===== src/rtl/fpu_req_arbiter.sv =====
// Round-robin arbiter that shares one fixed-latency FPU core among NUM_REQ requesters.
// One operation is in flight at a time; the result is returned over a per-requester valid/ready handshake.
module fpu_req_arbiter #(
    parameter int NUM_REQ = 4,
    parameter int LATENCY = 3
) (
    input  logic                   Clk,
    input  logic                   RstN,
    input  logic [NUM_REQ-1:0]     req_valid,
    output logic [NUM_REQ-1:0]     req_ready,
    input  logic [32*NUM_REQ-1:0]  req_a,
    input  logic [32*NUM_REQ-1:0]  req_b,
    input  logic [4*NUM_REQ-1:0]   req_op,
    output logic [31:0]            a_operand,
    output logic [31:0]            b_operand,
    output logic [3:0]             Operation,
    input  logic [31:0]            FPU_Output,
    input  logic                   Exception,
    input  logic                   Overflow,
    input  logic                   Underflow,
    output logic [NUM_REQ-1:0]     rsp_valid,
    input  logic [NUM_REQ-1:0]     rsp_ready,
    output logic [31:0]            rsp_data,
    output logic [2:0]             rsp_flags,
    output logic                   busy
);

    localparam int IW = (NUM_REQ > 1) ? $clog2(NUM_REQ) : 1;
    localparam int CW = $clog2(LATENCY + 1);

    localparam logic [1:0] IDLE = 2'd0;
    localparam logic [1:0] BUSY = 2'd1;
    localparam logic [1:0] RESP = 2'd2;

    logic [1:0]    state;
    logic [IW-1:0] rr_ptr;
    logic [IW-1:0] grant;
    logic [IW-1:0] pick;
    logic          found;
    logic [CW-1:0] counter;

    logic [31:0] a_arr  [NUM_REQ];
    logic [31:0] b_arr  [NUM_REQ];
    logic [3:0]  op_arr [NUM_REQ];

    always_comb begin
        for (int unsigned i = 0; i < NUM_REQ; i++) begin
            a_arr[i]  = req_a[32*i +: 32];
            b_arr[i]  = req_b[32*i +: 32];
            op_arr[i] = req_op[4*i +: 4];
        end
    end

    // First valid requester at or after rr_ptr, wrapping modulo NUM_REQ.
    always_comb begin
        int unsigned   idx;
        logic [IW-1:0] cand;
        found = 1'b0;
        pick  = '0;
        idx   = 0;
        cand  = '0;
        for (int unsigned i = 0; i < NUM_REQ; i++) begin
            idx = 32'(rr_ptr) + i;
            if (idx >= NUM_REQ) begin
                idx = idx - NUM_REQ;
            end
            cand = IW'(idx);
            if (!found && req_valid[cand]) begin
                found = 1'b1;
                pick  = cand;
            end
        end
    end

    always_comb begin
        req_ready = '0;
        if (RstN && state == IDLE && found) begin
            req_ready[pick] = 1'b1;
        end
    end

    always_comb begin
        rsp_valid = '0;
        if (state == RESP) begin
            rsp_valid[grant] = 1'b1;
        end
    end

    assign busy = (state != IDLE);

    always_ff @(posedge Clk) begin
        if (!RstN) begin
            state     <= IDLE;
            rr_ptr    <= '0;
            grant     <= '0;
            counter   <= '0;
            a_operand <= '0;
            b_operand <= '0;
            Operation <= '0;
            rsp_data  <= '0;
            rsp_flags <= '0;
        end else begin
            case (state)
                IDLE: begin
                    if (found) begin
                        a_operand <= a_arr[pick];
                        b_operand <= b_arr[pick];
                        Operation <= op_arr[pick];
                        grant     <= pick;
                        counter   <= CW'(LATENCY);
                        state     <= BUSY;
                    end
                end
                BUSY: begin
                    counter <= counter - 1'b1;
                    if (counter == CW'(1)) begin
                        rsp_data  <= FPU_Output;
                        rsp_flags <= {Exception, Overflow, Underflow};
                        state     <= RESP;
                    end
                end
                RESP: begin
                    if (rsp_ready[grant]) begin
                        // Pointer moves past the served requester so it queues behind everyone else.
                        rr_ptr <= (32'(grant) == NUM_REQ - 1) ? '0 : grant + 1'b1;
                        state  <= IDLE;
                    end
                end
                default: state <= IDLE;
            endcase
        end
    end

endmodule


===== config.mk =====
export PLATFORM = asap7
export DESIGN_NAME = fpu_req_arbiter
export DESIGN_NICKNAME = d
export VERILOG_FILES = /design/src/rtl/fpu_req_arbiter.sv
export SDC_FILE = /design/constraint.sdc
export NUM_CORES = 1
export LEC_CHECK = 0
export BUFFER_PORTS_ARGS = -buffer_cell BUFx2_ASAP7_75t_R
export CORE_ASPECT_RATIO = 1.4
export CORE_MARGIN = 1.5
export CORE_UTILIZATION = 40
export CORNER = TC
export CTS_CLUSTER_DIAMETER = 5
export DETAILED_ROUTE_END_ITERATION = 6
export PLACE_DENSITY = 0.71
export SLEW_MARGIN = 20
export SYNTH_ARGS = -nofsm -noshare
export SYNTH_HDL_FRONTEND = slang
export SYNTH_SLANG_ARGS = --single-unit

===== constraint.sdc =====
# times in ps, capacitances in fF
create_clock -name Clk -period 390 [get_ports Clk]
set_input_delay 97.5 -clock Clk [delete_from_list [all_inputs] [get_ports Clk]]
set_output_delay 97.5 -clock Clk [all_outputs]
set_load 0.5 [all_outputs]

==> results_dict.tcl <==
set metrics [dict create \
    worstPathRequired_ps 293 \
    num_rows 71 \
    critical_path_buf_inv_count 1 \
    dr.max_layer_used "M5" \
    synthCells 883 \
    dpl_cell_area_um2 138 \
    layout_min_cycle_time_ps 386 \
    worstMarginPinSlew_ps 132 \
    critical_path.top_delay_family "compound AO/OA/AOI/OAI gates" \
    die_area_um2 377 \
    dieWidth_um 16.8 \
    synth_compound_area_share_pct 50.8 \
    ys_types 26 \
    critPathSlowestCell "DFFHQNx2" \
    dr_wl_m4_um 611 \
    worstPathCellList "AO21x2 > OAI21x1 > AO32x1 > AND3x1 > BUFx3" \
    via_per_inst 7.82 \
    max_slew_margin_pct 58.9 \
    slowest_delay_ps 83 \
    dr.pass1.iters 6 \
    ys.warnings.count 1 \
    layout_common_cells "BUFx2 (426), OA21x2 (216), OA211x2 (182)" \
    regArea_um2 32.4 \
    cts_num_sinks 111 \
    fin_util_pct 52.8 \
    synth_comb_area_leader "compound AO/OA/AOI/OAI gates" \
    seq_power_share_pct 41.8 \
    fin_cells 1398 \
    m3_length_mm 1.71 \
    multi_input_area_um2 60.9 \
    r2r-end "a_operand[30]" \
    final_layout_size_suffix_gt1_share_pct 71.3 \
    synthSimpleGateAreaFrac_pct 5.68 \
    final_common_cell "BUFx2" \
    fin_crit_sh_pct 98.9 \
    fin_setup_tns_ps 0 \
    die_h_um 22.4 \
    numCtsBuffers 9 \
    cp_max_fo 6 \
    status "finished clean" \
    r2r_slack_ps 62 \
    async_flop_share_pct 0 \
    synthAdderAreaFrac_pct 0 \
    area_delta_synth_final_pct 30.4 \
    cts_tree "built" \
    clockRootBuffer "BUFx4" \
    wirelength_mm 4.02 \
    start_kind "flop" \
    dpl.hpwl_mm 3.01 \
    path_clk_slew_ps 37 \
    finalHoldViolations 0 \
    drv_cap 0 \
    placed_cells 1377 \
    design_area_um2 140 \
    synth_area_um2 107 \
    wire_per_inst_um 2.87 \
    cts_hold_buf 0 \
    ys_seq_area_share_pct 30.1 \
    initial_utilization_pct 40.5 \
    finalMaxSlewViolations 0 \
    rsz0062_at_grt "true" \
    htreeDepth 3 \
    crit_type "reg -> out" \
    power_frac_clock_pct 18.9 \
    hp-class "in -> reg" \
    fin_skew_ps 7.03 \
    clock_tree.buffer_depth 2 \
    routabilityCongestion 0.596 \
    synth_flop_cell "DFFHQNx1" \
    avgSynthCellArea_um2 0.122 \
    synthXorXnorAreaFrac_pct 0.149 \
    grt_pass1_vias 10000 \
    ioPinCount 429 \
    r2r.worst_path.cells 8 \
    synth_seq_cells 111 \
    worstPathArrival_ps 288 \
    grt_max_degree 63 \
    clk_latency_ps 73 \
    io_buffers 428 \
    reg2reg_from "rr_ptr[1]" \
    p_sw_mw 0.300 \
    worst_hold_path.endpoint "b_operand[14]" \
    swShare_pct 31.1 \
    setup_violations 0 \
    num_antenna_cells 0 \
    drtAntennaViolNets 0 \
    num_vias 10900 \
    hp-start "req_b[110]" \
    fillers 1506 \
    synth_nets 1200 \
    core_area_um2 265 \
    power_density_mw_per_mm2 6890 \
    power_leakage_nw 126 \
    p_int_mw 0.665 \
    fmax_mhz 2590 \
    drcViolationCount 0 \
    m2Wirelength_mm 1.29 \
    grt_pass1_wl_mm 5.74 \
    fin_nets 1569 \
    cp-end-kind "output port" \
    drtIter0Drc 361 \
    combPwrFrac_pct 39.3 \
    hold-path-cell-count 3 \
    total_power_mw 0.965 \
    grtUsageTotal_pct 12.2 \
    ir_drop_mv 1.80 \
    overflow 0 \
]
==> worst max-delay path by stage <==
stage	startpoint	endpoint	depth (start not counted)
5_1_grt	rr_ptr[0]	req_ready[0]	5
4_1_cts	rr_ptr[0]	req_ready[0]	5
6_report	rr_ptr[0]	req_ready[0]	5
2_1_floorplan	req_valid[1]	req_ready[0]	7
3_3_place_gp	req_valid[1]	req_ready[0]	6
3_5_place_dp	req_valid[1]	req_ready[0]	6
==> logic make-up (layout without fill, tap and decap cells) <==
kind of cell,after synthesis,count (layout)
AOI/OAI and AO/OA,478,478
xor gates and xnor gates,1,1
buffers and inverters,227,600
DFF,111,111
and+or+nand+nor,66,66
==> power by group through the flow <==
| stage | clock [mW] | combinational, mW | sequential, mW |
|---|---|---|---|
| 2_1_floorplan | 0 | 0.264 | 0.415 |
| 3_3_place_gp | 0 | 0.375 | 0.418 |
| 3_5_place_dp | 0 | 0.377 | 0.418 |
| 4_1_cts | 0.184 | 0.380 | 0.403 |
| 5_1_grt | 0.193 | 0.397 | 0.405 |
| 6_report | 0.183 | 0.379 | 0.403 |
==> layout make-up <==
class                           instances  area share, %
Clock buffer                            9          0.656
Clock inverter                          6          0.614
Inverter                              119           3.72
Multi-Input combinational cell        545           43.5
Sequential cell                       111           23.1
Timing Repair Buffer                  466           25.4
Tap cell                              142           2.96
==> layer usage <==
layer,up-vias,GRT usage [%]
M4,295,6.46
M7,-,0
M1,4017,-
M6,0,0
M3,996,22.1
M2,5625,24.2
M5,0,7.60
==> worst reg2reg max path: cells and delay by family, from the launching register on <==
family	cells	stage delay, ps
buffers and inverters	3	97
DFF	1	65
AOI/OAI and AO/OA	5	162
==> state kept, by name, summed over array words and instances (netlist names) <==
name       cells
rsp_flags      3
b_operand     32
Operation      4
grant          2
state          2
rr_ptr         2
a_operand     32
counter        2
rsp_data      32
==> metrics by stage <==
step                      hold WS (ps)  setup WS [ps]
final                             63.4           4.40
after global routing              56.9          -4.47
after CTS                         61.8          0.773
after detailed placement          75.4           22.6
after global placement            75.4           24.5
after floorplan                   74.9           23.3
==> timing repair <==
item                                    in CTS  in global routing
endpoints found under the setup margin       3                  1
setup buffers                                3                  3
hold endpoints to repair                     0                  0
gates resized for setup                      3                  2
cloned                                       0                  0
pin swaps                                    0                  2
==> cells in the mapped netlist, types with 2 or more instances <==
cell type | instances | area (µm²)
OA211x2 | 182 | 21.2
AO221x1 | 69 | 10.1
OR4x1 | 2 | 0.204
BUFx4f | 5 | 0.583
AO21x1 | 5 | 0.437
OR2x2 | 2 | 0.175
INVx1 | 119 | 5.21
DFFHQNx1 | 111 | 32.4
BUFx3 | 6 | 0.525
AND2x2 | 3 | 0.262
BUFx6f | 11 | 1.60
BUFx2 | 86 | 6.27
OA21x2 | 216 | 22.0
OR3x1 | 37 | 3.24
NAND2x1 | 9 | 0.787
AND3x1 | 8 | 0.700
OAI21x1 | 3 | 0.350
(Power assumes the default switching activity.)
